===== src/rtl/apb_arb_pkg.sv =====
// Shared definitions for the APB master arbiter.
//   state_t        : transfer sequencer states (IDLE -> SETUP -> ACCESS)
//   RESP_OKAY/ERR  : values driven on rsp_err
//   tmo_cnt_width  : width of the bus-timeout counter for a given TIMEOUT
package apb_arb_pkg;

  typedef enum logic [1:0] {
    ST_IDLE,
    ST_SETUP,
    ST_ACCESS
  } state_t;

  localparam logic RESP_OKAY = 1'b0;
  localparam logic RESP_ERR  = 1'b1;

  // The counter must be able to hold TIMEOUT itself. TIMEOUT=0 disables the
  // watchdog, but a 1-bit counter is still kept so the logic stays uniform.
  function automatic int tmo_cnt_width(input int timeout);
    int w;
    w = $clog2(timeout + 1);
    return (w < 1) ? 1 : w;
  endfunction

endpackage


===== src/rtl/rr_arbiter.sv =====
// Combinational round-robin picker.
//   req        : request vector, one bit per requester
//   last_grant : index of the previously granted requester
//   grant      : one-hot winner (all zero when no request)
//   idx        : binary index of the winner (0 when no request)
// The search starts at last_grant+1 and wraps modulo N, so the most recently
// served requester has the lowest priority.
module rr_arbiter #(
  parameter  int N  = 2,
  localparam int IW = (N > 1) ? $clog2(N) : 1
) (
  input  logic [N-1:0]  req,
  input  logic [IW-1:0] last_grant,
  output logic [N-1:0]  grant,
  output logic [IW-1:0] idx
);

  logic          found;
  logic [IW-1:0] cand;

  always_comb begin
    grant = '0;
    idx   = '0;
    found = 1'b0;
    cand  = '0;
    for (int k = 1; k <= N; k++) begin
      cand = IW'((int'(last_grant) + k) % N);
      if (!found && req[cand]) begin
        found       = 1'b1;
        grant[cand] = 1'b1;
        idx         = cand;
      end
    end
  end

endmodule


===== src/rtl/apb_master_arbiter.sv =====
// Shares one APB master port between NUM_REQ requesters.
//   HCLK, HRESETn      : clock, synchronous active-low reset
//   req_valid/write/addr/wdata : per-requester request (packed, requester i
//                        at [i*W +: W]); held until req_ready
//   req_ready          : one-hot accept pulse (combinational)
//   rsp_valid          : one-hot completion pulse (registered)
//   rsp_rdata, rsp_err : completion data / error, valid with rsp_valid
//   PSEL..PSLVERR      : APB master port
// Round-robin arbitration happens in IDLE and in the ACCESS completion cycle,
// so back-to-back transfers run at one per two cycles with PSEL held high.
// A watchdog completes an ACCESS with an error after TIMEOUT wait cycles.
module apb_master_arbiter
  import apb_arb_pkg::*;
#(
  parameter int NUM_REQ    = 2,
  parameter int ADDR_WIDTH = 32,
  parameter int DATA_WIDTH = 32,
  parameter int TIMEOUT    = 16
) (
  input  logic                            HCLK,
  input  logic                            HRESETn,
  input  logic [NUM_REQ-1:0]              req_valid,
  input  logic [NUM_REQ-1:0]              req_write,
  input  logic [NUM_REQ*ADDR_WIDTH-1:0]   req_addr,
  input  logic [NUM_REQ*DATA_WIDTH-1:0]   req_wdata,
  output logic [NUM_REQ-1:0]              req_ready,
  output logic [NUM_REQ-1:0]              rsp_valid,
  output logic [DATA_WIDTH-1:0]           rsp_rdata,
  output logic                            rsp_err,
  output logic                            PSEL,
  output logic                            PENABLE,
  output logic [ADDR_WIDTH-1:0]           PADDR,
  output logic                            PWRITE,
  output logic [DATA_WIDTH-1:0]           PWDATA,
  input  logic [DATA_WIDTH-1:0]           PRDATA,
  input  logic                            PREADY,
  input  logic                            PSLVERR
);

  localparam int IW = $clog2(NUM_REQ);
  localparam int CW = tmo_cnt_width(TIMEOUT);
  // Counter value during the last permitted wait cycle: the watchdog fires
  // when this cycle would push the count to TIMEOUT.
  localparam logic [CW-1:0] TMO_LAST = (TIMEOUT > 0) ? CW'(TIMEOUT - 1) : '0;

  state_t                state_reg, state_next;
  logic [IW-1:0]         last_grant_reg;
  logic [IW-1:0]         grant_idx_reg;
  logic [CW-1:0]         cnt_reg;
  logic [NUM_REQ-1:0]    win_grant;
  logic [IW-1:0]         win_idx;
  logic                  any_req;
  logic                  timeout_hit;
  logic                  complete;
  logic                  accept;

  logic [ADDR_WIDTH-1:0] addr_arr  [NUM_REQ];
  logic [DATA_WIDTH-1:0] wdata_arr [NUM_REQ];

  for (genvar gi = 0; gi < NUM_REQ; gi++) begin : g_unpack
    assign addr_arr[gi]  = req_addr[gi*ADDR_WIDTH +: ADDR_WIDTH];
    assign wdata_arr[gi] = req_wdata[gi*DATA_WIDTH +: DATA_WIDTH];
  end

  rr_arbiter #(
    .N(NUM_REQ)
  ) u_rr_arbiter (
    .req        (req_valid),
    .last_grant (last_grant_reg),
    .grant      (win_grant),
    .idx        (win_idx)
  );

  assign any_req     = |req_valid;
  assign timeout_hit = (TIMEOUT > 0) && (state_reg == ST_ACCESS) && !PREADY &&
                       (cnt_reg == TMO_LAST);
  assign complete    = (state_reg == ST_ACCESS) && (PREADY || timeout_hit);
  // Gated by reset so no accept pulse is shown while the edge will discard it.
  assign accept      = HRESETn && any_req &&
                       ((state_reg == ST_IDLE) || complete);
  assign req_ready   = accept ? win_grant : '0;

  assign PSEL    = (state_reg != ST_IDLE);
  assign PENABLE = (state_reg == ST_ACCESS);

  always_comb begin
    state_next = state_reg;
    case (state_reg)
      ST_IDLE:   if (any_req) state_next = ST_SETUP;
      ST_SETUP:  state_next = ST_ACCESS;
      ST_ACCESS: if (complete) state_next = any_req ? ST_SETUP : ST_IDLE;
      default:   state_next = ST_IDLE;
    endcase
  end

  always_ff @(posedge HCLK) begin
    if (!HRESETn) state_reg <= ST_IDLE;
    else          state_reg <= state_next;
  end

  always_ff @(posedge HCLK) begin
    if (!HRESETn) begin
      last_grant_reg <= IW'(NUM_REQ - 1);
      grant_idx_reg  <= '0;
      cnt_reg        <= '0;
      PADDR          <= '0;
      PWRITE         <= 1'b0;
      PWDATA         <= '0;
      rsp_valid      <= '0;
      rsp_rdata      <= '0;
      rsp_err        <= RESP_OKAY;
    end else begin
      rsp_valid <= '0;

      if (accept) begin
        PADDR          <= addr_arr[win_idx];
        PWRITE         <= req_write[win_idx];
        PWDATA         <= wdata_arr[win_idx];
        grant_idx_reg  <= win_idx;
        last_grant_reg <= win_idx;
      end

      if (state_reg == ST_SETUP) begin
        cnt_reg <= '0;
      end else if ((state_reg == ST_ACCESS) && !complete && (cnt_reg != '1)) begin
        cnt_reg <= cnt_reg + CW'(1);
      end

      // PWRITE still describes the completing transfer here; a same-cycle
      // accept only updates it at this edge.
      if (complete) begin
        rsp_valid <= {{(NUM_REQ-1){1'b0}}, 1'b1} << grant_idx_reg;
        rsp_rdata <= (PREADY && !PWRITE) ? PRDATA : '0;
        rsp_err   <= PREADY ? PSLVERR : RESP_ERR;
      end
    end
  end

endmodule


===== config.mk =====
export PLATFORM = asap7
export DESIGN_NAME = apb_master_arbiter
export DESIGN_NICKNAME = d
export VERILOG_FILES = /design/src/rtl/apb_arb_pkg.sv /design/src/rtl/rr_arbiter.sv /design/src/rtl/apb_master_arbiter.sv
export SDC_FILE = /design/constraint.sdc
export NUM_CORES = 1
export LEC_CHECK = 0
export BUFFER_PORTS_ARGS = -buffer_cell BUFx2_ASAP7_75t_R
export CORE_MARGIN = 1.2
export CORE_UTILIZATION = 30
export CORNER = BC
export CTS_BUF_LIST = BUFx4_ASAP7_75t_R BUFx8_ASAP7_75t_R
export CTS_CLUSTER_SIZE = 20
export DETAILED_ROUTE_END_ITERATION = 6
export SLEW_MARGIN = 20
export SYNTH_ARGS = -nofsm -noshare
export SYNTH_HDL_FRONTEND = slang
export SYNTH_SLANG_ARGS = --single-unit

===== constraint.sdc =====
# times in ps, capacitances in fF
create_clock -name HCLK -period 260 [get_ports HCLK]
set_clock_uncertainty 15 [all_clocks]
set_input_delay 26 -clock HCLK [delete_from_list [all_inputs] [get_ports HCLK]]
set_output_delay 26 -clock HCLK [all_outputs]
set_load 1 [all_outputs]

==> run metrics, run 1 <==
status=finished clean; RSZ-0062 raised after global routing=yes; clock buffer depth=2; Die ar.=341 µm²; final setup margin=approximately 2 ps; Site Rows=58; Yosys cell types=23; core region area=250 µm²; Synthesized Nets=~790; Total Routed Length=~2600 µm; clock root buffer=BUFx4; DR DRC count=0; Worst setup EP type=output port; share of layout cells above drive strength 1=65.4%; Critical Path RT=219 ps; GRT overflow=0; Clock Pin Slew Worst Setup and Hold Paths=24 ps; htree depth=3; NumNets Final=1262; fillers=1244; type of the tightest min-delay check=primary input to flop; post-synthesis register bit count=109; largest net degree at the start of global routing=77; biggest regs=PADDR x32, PWDATA x32, rsp_rdata x32; Post-Syn Area=77.4 µm²; multi-input combinational cell area=35.7 µm²; Top FF cell, synth=DFFHQNx1; DR iter-0 viols=246; Worst slew margin=65.7%; asr flop ratio synth=0%; Fin. Hold Viols=0; insertion delay to the later sink of the worst-skew pair=51 ps; routability cong.=0.521; initial cell density of the core=30.9%; DPL Wire Length=around 1700 µm; area grow syn2layout=50.9%; TritonCTS clock tree=built; Finish-stage setup viols=0; pre-CTS setup slack=30.6 ps; Slew @ Worst Pin=110 ps; GRT Util Overall=~8.6%; P per Cell Area=12900 nW/µm²; CTS sink count=roughly 110; first-pass GRT wire length=3790 µm; P_leak=0.0728 µW; register area=31.8 µm²; Worst Setup Start Kind=flop; Die Ht=18.5 µm; DR vias=~8000; Final min period=258 ps; io pins=roughly 270; hold_ws=0.374 ps; number of cells after detailed placement=960; fin. max-slew vios=0; Antenna Nets Post-Route=0; cts bufs inserted=9; non-filler instance count after layout=1215; DR vias/cell=around 6.6; max_cap viols=0; post-synthesis sequential area ratio=41.1%; Syn Inst Count=619; Tcrit/Tclk final=99.2%; f_max=3880 MHz; number of global-route vias before repair=about 7400; port buffer count=271; Post-Syn Area per Cell=0.125 µm²; Die X=18.5 µm; Crit path arrival time=217 ps; worst-path maximum fanout=21; Max rail drop VDD=4.07 mV; wire per inst=2.11 µm; Yosys warnings=1; Crit Path Category=flop to output port; Pre-Repair DR Iteration Count=4; # diodes=0
## power breakdown
group          internal [µW]  switching (µW)
Combinational            260             191
Sequential               703            15.5
Clock                    109             230
Total                   1070             436
## placed cells by master, fill, tap and decap left out, drive strengths merged
master   netlist  layout
DFFHQN       109     109
OA31           1       1
NOR2           2       2
AO21         132     132
OA211        133     133
OR3            5       5
INV          111     115
AOI21          2       2
AND2           5       5
AOI211         1       1
AND3           5       5
CKINVDC        0       2
OAI21          4       4
OA21           3       3
AO22          34      34
BUF           64     538
NAND2          4       4
OR4            3       3
AND4           1       1
## worst paths after layout
kind	startpoint	cells past startpoint	slack, ps	endpoint
hold reg to reg	grant_idx_reg	1	22	rsp_valid[0]
hold / removal	req_valid[0]	3	0.4	state_reg[0]
setup reg to reg	cnt_reg[1]	8	25	rsp_rdata[25]
setup / recovery	cnt_reg[1]	5	2	req_ready[1]
## Yosys cell counts, types with 5 or more instances
cell type / n / area, µm²
AND2x2: 5 / 0.437
AND3x1: 5 / 0.437
AO21x1: 102 / 8.92
AO21x2: 30 / 3.06
AO22x1: 34 / 4.46
BUFx2: 51 / 3.72
BUFx3: 8 / 0.700
DFFHQNx1: 109 / 31.8
INVx1: 111 / 4.86
OA211x2: 133 / 15.5
OR3x1: 5 / 0.437
## per-layer routing
layer | part of all wire, % | vias to the layer above | global-route usage, % | wire, µm
M2 | 38 | 4127 | 19.2 | 973
M4 | 15 | 125 | 5.40 | 377
M3 | 42 | 594 | 14.8 | 1080
M5 | 5.3 | 4 | 3.06 | 135
M7 | 0 | - | 0 | 0
M1 | - | 3132 | - | -
M6 | 0 | 0 | 0 | 0
## layout make-up
cell class                      instances  share of cell area [%]
Clock inverter                          6                   0.824
Sequential cell                       109                    27.2
Inverter                              111                    4.16
Timing Repair Buffer                  528                    33.5
Clock buffer                           10                   0.874
Tap cell                              116                    2.90
Multi-Input combinational cell        335                    30.5
## logic make-up after synthesis
group	share of synthesized area [%]
and+or+nand+nor	2.98
buffers and inverters	12.9
AOI/OAI and AO/OA	43.1
DFF	41.1
## worst max-delay path: stages, from the launching register on
cell and delay (ps):
DFFHQNx2 45, OR3x1 26, OA31x2 25, NOR2x2 31, AND2x2 24, BUFx3 13
## stage by stage
step                      util, %  power [µW]  TNS, ps  area (µm²)
after floorplan                 -         990        0        77.4
after global placement       38.8        1120        0        97.2
after detailed placement     38.8        1120        0        97.2
after CTS                    45.6        1500    -2.64         114
after global routing         46.7        1560    -12.1         117
final                        46.7        1510        0         117
## timing repair
| item | in CTS | in global routing |
|---|---|---|
| endpoints found under the hold margin | 103 | 19 |
| resized for setup | 6 | 0 |
| setup buffers | 5 | 3 |
| cloned | 1 | 0 |
| pin swaps | 2 | 1 |
| endpoints found under the setup margin | 2 | 2 |
| hold buffers | 198 | 32 |
Power figures use the tool's default switching activity.
==> run 2, diff against run 1 <==
- ABC_CLOCK_PERIOD_IN_PS: default -> 210
- CELL_PAD_IN_SITES_DETAIL_PLACEMENT: default -> 0
- CELL_PAD_IN_SITES_GLOBAL_PLACEMENT: default -> 2
- CORE_UTILIZATION: 30 -> 27
- PLACE_DENSITY_LB_ADDON: default -> 0.1
- clock period: 260 -> 210 ps (I/O delays scaled with it)
==> run 2 against run 1 <==
The run now ends with negative setup slack unresolved. Critical path depth stayed put. Sequential power increased by 24%. Wire length grew 1.4%.
==> run metrics, run 2 (synthesis gave the netlist of run 1 again) <==
status=finished with violations (was finished clean); most common cell after layout, fill and taps aside=BUFx2 (unchanged); wire per inst=1.98 µm (was 2.11 µm); critical-path cell list=OR3x1, OA31x2, OR4x1, INVx1, BUFx3 (was OR3x1, OA31x2, NOR2x2, AND2x2, BUFx3); first-pass GRT wire length=3760 µm (was 3790 µm); initial cell density of the core=27.5% (was 30.9%); biggest regs=PADDR x32, PWDATA x32, rsp_rdata x32 (unchanged); Crit path arrival time=196 ps (was 217 ps); Die ar.=374 µm² (was 341 µm²); final setup margin=-21.6 ps (was 2.00 ps); Final Power=1970 µW (was 1510 µW); Site Rows=62 (was 58); core region area=282 µm² (was 250 µm²); DR DRC count=0 (unchanged); max_cap viols=0 (unchanged); Critical Path RT=174 ps (was 219 ps); Finish-stage setup viols=2 (was 0); GRT overflow=0 (unchanged); power share of the clock group=23.7% (was 22.5%); Design Area, Final=124 µm² (was 117 µm²); io pins=272 (unchanged); Fin. Hold Viols=0 (unchanged); clock buffer depth=2 (unchanged); NetSw=578 µW (was 436 µW); failing checks=negative setup slack; Max rail drop VDD=3.75 mV (was 4.07 mV); Comb pwr share=31.3% (was 29.9%); DR vias/cell=6.25 (was 6.57); Sw Share=29.3% (was 28.9%); Worst slew margin=76.5% (was 65.7%); Crit Path Category=flop to output port (unchanged); type of the tightest min-delay check=primary input to flop (unchanged); worst-path maximum fanout=3 (was 21); register-to-register path setup slack=6 ps (was 25 ps); setup TNS=-40.9 ps (was 0 ps); share of layout cells above drive strength 1=68.2% (was 65.4%); port buffer count=271 (unchanged); DP Area=98.7 µm² (was 97.2 µm²); insertion delay to the later sink of the worst-skew pair=52 ps (was 51 ps); Die Ht=19.3 µm (was 18.5 µm); Antenna Nets Post-Route=0 (unchanged); hold_ws=1.80 ps (was 0.374 ps); NumNets Final=1350 (was 1262); # diodes=0 (unchanged); routability cong.=0.552 (was 0.521); DR vias=8196 (was 7982); Pre-Repair DR Iteration Count=4 (unchanged); number of global-route vias before repair=7682 (was 7393); Core Util, Final=44.1% (was 46.7%); Slew @ Worst Pin=75.1 ps (was 110 ps); DR iter-0 viols=173 (was 246); cts bufs inserted=9 (unchanged); P_leak=0.0782 µW (was 0.0728 µW); htree depth=3 (unchanged); clock root buffer=BUFx4 (unchanged); f_max=4320 MHz; Worst path slowest cell=DFFHQNx1 (was DFFHQNx2); P per Cell Area=15900 nW/µm² (was 12900 nW/µm²); Total Routed Length=2600 µm (was 2560 µm); CTS sink count=109 (unchanged); area grow syn2layout=60.8% (was 50.9%); Clock Pin Slew Worst Setup and Hold Paths=26 ps (was 24 ps); Worst Setup Start Kind=flop (unchanged); GRT Util Overall=7.90% (was 8.55%); Tcrit/Tclk final=110%; part of the power in registers=45.0% (was 47.6%); most frequent cells in the layout=BUFx2, OA211x2, INVx1 (unchanged); fin. max-slew vios=0 (unchanged); Die X=19.3 µm (was 18.5 µm); DPL Wire Length=1830 µm (was 1670 µm); largest net degree at the start of global routing=39 (was 77); internal power=1400 µW (was 1070 µW); TritonCTS clock tree=built (unchanged); Final min period=232 ps; RSZ-0062 raised after global routing=yes (unchanged); Worst setup EP type=output port (unchanged); Crit path largest cell delay=41 ps (was 45 ps)
-- run 2: changes by cell type in the layout (fill, tap and decap cells not counted), moves of 2 or more --
cell,change
INVx1,-2
INVx5,+2
BUFx3,+4
CKINVDCx5p33,-2
BUFx6f,+8
BUFx2,+75
-- run 2: final timing paths --
| kind | start | endpoint | cells after the start |
|---|---|---|---|
| worst max-delay path | cnt_reg[3] | req_ready[0] | 5 |
| worst max register to register | state_reg[1] | rsp_rdata[21] | 9 |
| worst min-delay path | req_wdata[62] | PWDATA[30] | 4 |
| worst min register to register | grant_idx_reg | rsp_valid[0] | 1 |
-- run 2: metrics by stage --
step,std cells,setup slack [ps]
finish,1311,-21.6
global placement,980,15.8
detailed placement,980,13.6
floorplan,619,9.51
CTS,1205,-24.8
global route,1311,-30.0
-- run 2: routing by layer --
metal / vias to the layer above / global-route usage [%] / routed length [µm]
M6: 0 / 0 / 0
M4: 155 / 3.78 / 311
M7: - / 0 / 0
M2: 4231 / 17.0 / 977
M5: 0 / 2.62 / 141
M1: 3308 / - / -
M3: 502 / 15.3 / 1170
-- run 2: layout make-up --
cell class	instances	area, µm²
tap	124	3.62
multi-input combinational	335	35.7
fill	1474	158
clock inverter	6	1.11
sequential	109	31.8
timing repair buffer	616	46.2
clock buffer	10	1.09
inverter	111	4.90
-- run 2: timing repair --
item | CTS | global route
hold buffers | 203 | 104
gates resized for setup | 3 | 13
pin swaps | 0 | 2
setup buffers | 6 | 2
hold endpoints to repair | 103 | 66
setup endpoints to repair | 2 | 62
-- run 2: power groups by stage --
stage	Combinational, µW	Sequential (µW)	Clock (µW)
after CTS	572	889	482
after detailed placement	477	921	0
after floorplan	307	919	0
after global routing	650	892	504
final	618	889	468
after global placement	477	921	0
-- run 2: critical path: cells and delay by family (launching register included) --
kind / cells / cell delay [ps]
AOI/OAI and AO/OA: 1 / 22
buffers and inverters: 2 / 23
DFF: 1 / 41
and+or+nand+nor: 2 / 57
==> run 3, diff against run 2 <==
- CORE_MARGIN: 1.2 -> 1
- GPL_TIMING_DRIVEN: default -> 1
- RECOVER_POWER: default -> 25
==> run 3 against run 2 <==
The run still ends with negative setup slack unresolved. Wire length fell by 1.5%. Cell area decreased by 0.14%. Cell count shrank 0.31%. Global-route usage is 0.22 points higher. Largest power group unchanged.
==> run metrics, run 3 (synthesis gave the netlist of run 1 again) <==
most frequent cells in the layout=BUFx2, OA211x2, INVx1 (unchanged); Final min period=228 ps (was 232 ps); # diodes=0 (unchanged); NumNets Final=1347 (was 1350); f_max=4390 MHz (was 4320 MHz); CTS sink count=109 (unchanged); DR DRC count=0 (unchanged); reg2reg path depth=9 (unchanged); GRT Util Overall=8.13% (was 7.90%); worst-path maximum fanout=3 (unchanged); Tcrit/Tclk final=108% (was 110%); routability cong.=0.569 (was 0.552); P per Cell Area=15600 nW/µm² (was 15900 nW/µm²); clock buffer depth=2 (unchanged); Site Rows=62 (unchanged); DR iter-0 viols=103 (was 173); DR vias=8234 (was 8196); area grow syn2layout=60.5% (was 60.8%); initial cell density of the core=27.4% (was 27.5%); io pins=272 (unchanged); Crit path largest cell delay=41 ps (about the same); Fin. Hold Viols=0 (unchanged); hold_ws=1.51 ps (was 1.80 ps); max_cap viols=0 (unchanged); cts bufs inserted=9 (unchanged); RSZ-0062 raised after global routing=yes (unchanged); Die ar.=358 µm² (was 374 µm²); port buffer count=271 (unchanged); Crit Path Category=flop to output port (unchanged); GRT M3 Usage=14.9% (was 15.3%); number of global-route vias before repair=7483 (was 7682); final setup margin=-17.6 ps (was -21.6 ps); gr busiest metal=M2 (unchanged); Worst path slowest cell=DFFHQNx1 (unchanged); Worst slew margin=73.7% (was 76.5%); most common cell after layout, fill and taps aside=BUFx2 (unchanged); Crit path arrival time=192 ps (was 196 ps); global routing usage on M4=3.97% (was 3.78%); DPL Wire Length=1760 µm (was 1830 µm); failing checks=negative setup slack (unchanged); Total Routed Length=2560 µm (was 2600 µm); GRT overflow=0 (unchanged); Die Ht=18.9 µm (was 19.3 µm); wire per inst=1.96 µm (was 1.98 µm); P_leak=0.0784 µW (was 0.0782 µW); first-pass GRT wire length=3770 µm (was 3760 µm); DR vias/cell=6.30 (was 6.25); clock root buffer=BUFx4 (unchanged); Clock Pin Slew Worst Setup and Hold Paths=25 ps (was 26 ps); pre-CTS setup slack=11.9 ps (was 13.6 ps); type of the tightest min-delay check=primary input to flop (unchanged); Antenna Nets Post-Route=0 (unchanged); fin. max-slew vios=0 (unchanged); htree depth=3 (unchanged); largest net degree at the start of global routing=44 (was 39); insertion delay to the later sink of the worst-skew pair=51 ps (was 52 ps); core region area=283 µm² (was 282 µm²); Worst Setup Start Kind=flop (unchanged); critical-path cell list=OR3x1, OA31x2, BUFx6f, NOR2x2, AND2x4, BUFx6f (was OR3x1, OA31x2, OR4x1, INVx1, BUFx3); Slew @ Worst Pin=84.3 ps (was 75.1 ps); TritonCTS clock tree=built (unchanged); Critical Path RT=174 ps (about the same); crit-path most repeated cell=BUFx6f; biggest regs=PADDR x32, PWDATA x32, rsp_rdata x32 (unchanged); Worst setup EP type=output port (unchanged); Finish-stage setup viols=15 (was 2); Max rail drop VDD=3.03 mV (was 3.75 mV); share of layout cells above drive strength 1=68.6% (was 68.2%); Die X=18.9 µm (was 19.3 µm); Pre-Repair DR Iteration Count=4 (unchanged); status=finished with violations (unchanged); worst hold stages=4 (unchanged); M2 GRT Util=17.9% (was 17.0%)
## run 3: cell types whose count changed in the layout (fill, tap and decap cells not counted), sizes merged
cell and delta:
INV -1, BUF -3
## run 3: worst paths after layout
check                 from      endpoint  slack, ps
min reg2reg  grant_idx_reg  rsp_valid[0]         21
min          req_wdata[57]    PWDATA[25]          2
max             cnt_reg[3]  req_ready[1]        -18
max reg2reg     cnt_reg[3]  rsp_rdata[6]        -10
## run 3: repair_timing
| item | 4_1_cts | 5_1_grt |
|---|---|---|
| hold buffers | 202 | 104 |
| resized for setup | 5 | 14 |
| pin swaps | 3 | 10 |
| cloned | 0 | 2 |
| endpoints found under the hold margin | 102 | 67 |
| setup buffers | 6 | 4 |
| setup endpoints to repair | 3 | 9 |
## run 3: stage by stage
stage	instances	total power (µW)	area (µm²)	utilization, %	TNS [ps]
final	1307	1940	124	43.9	-60.8
after global routing	1307	2000	124	43.9	-208
after CTS	1203	1900	116	41.1	-40.0
after detailed placement	980	1400	98.9	34.9	0
after global placement	980	1400	98.9	34.9	0
after floorplan	619	1230	77.4	-	0
## run 3: power breakdown
| part | internal [µW] | switching, µW | leakage (µW) |
|---|---|---|---|
| logic | 365 | 249 | 0.0594 |
| registers | 870 | 18.7 | 0.0177 |
| clock network | 146 | 288 | 0.00126 |
## run 3: area by class of cell
class                           instances  area (µm²)
Tap cell                              124        3.62
Sequential cell                       109        31.8
Clock buffer                           10        1.09
Timing Repair Buffer                  613        46.1
Multi-Input combinational cell        335        35.9
Inverter                              111        4.86
Clock inverter                          5       0.948
Fill cell                            1466         159
## run 3: per-layer routing
layer  up-vias  wire length, µm  part of all wire (%)
M7           -                0                     0
M2        4311             1000                    39
M5           0              149                   5.8
M6           0                0                     0
M4         145              268                    10
M3         477             1140                    44
M1        3301                -                     -
## run 3: critical path, delay by kind of cell, from the launching register on
family                 cells  cell delay [ps]
AO/OA/AOI/OAI              1               22
buffers and inverters      2               26
flip-flops                 1               41
AND/OR/NAND/NOR            3               50
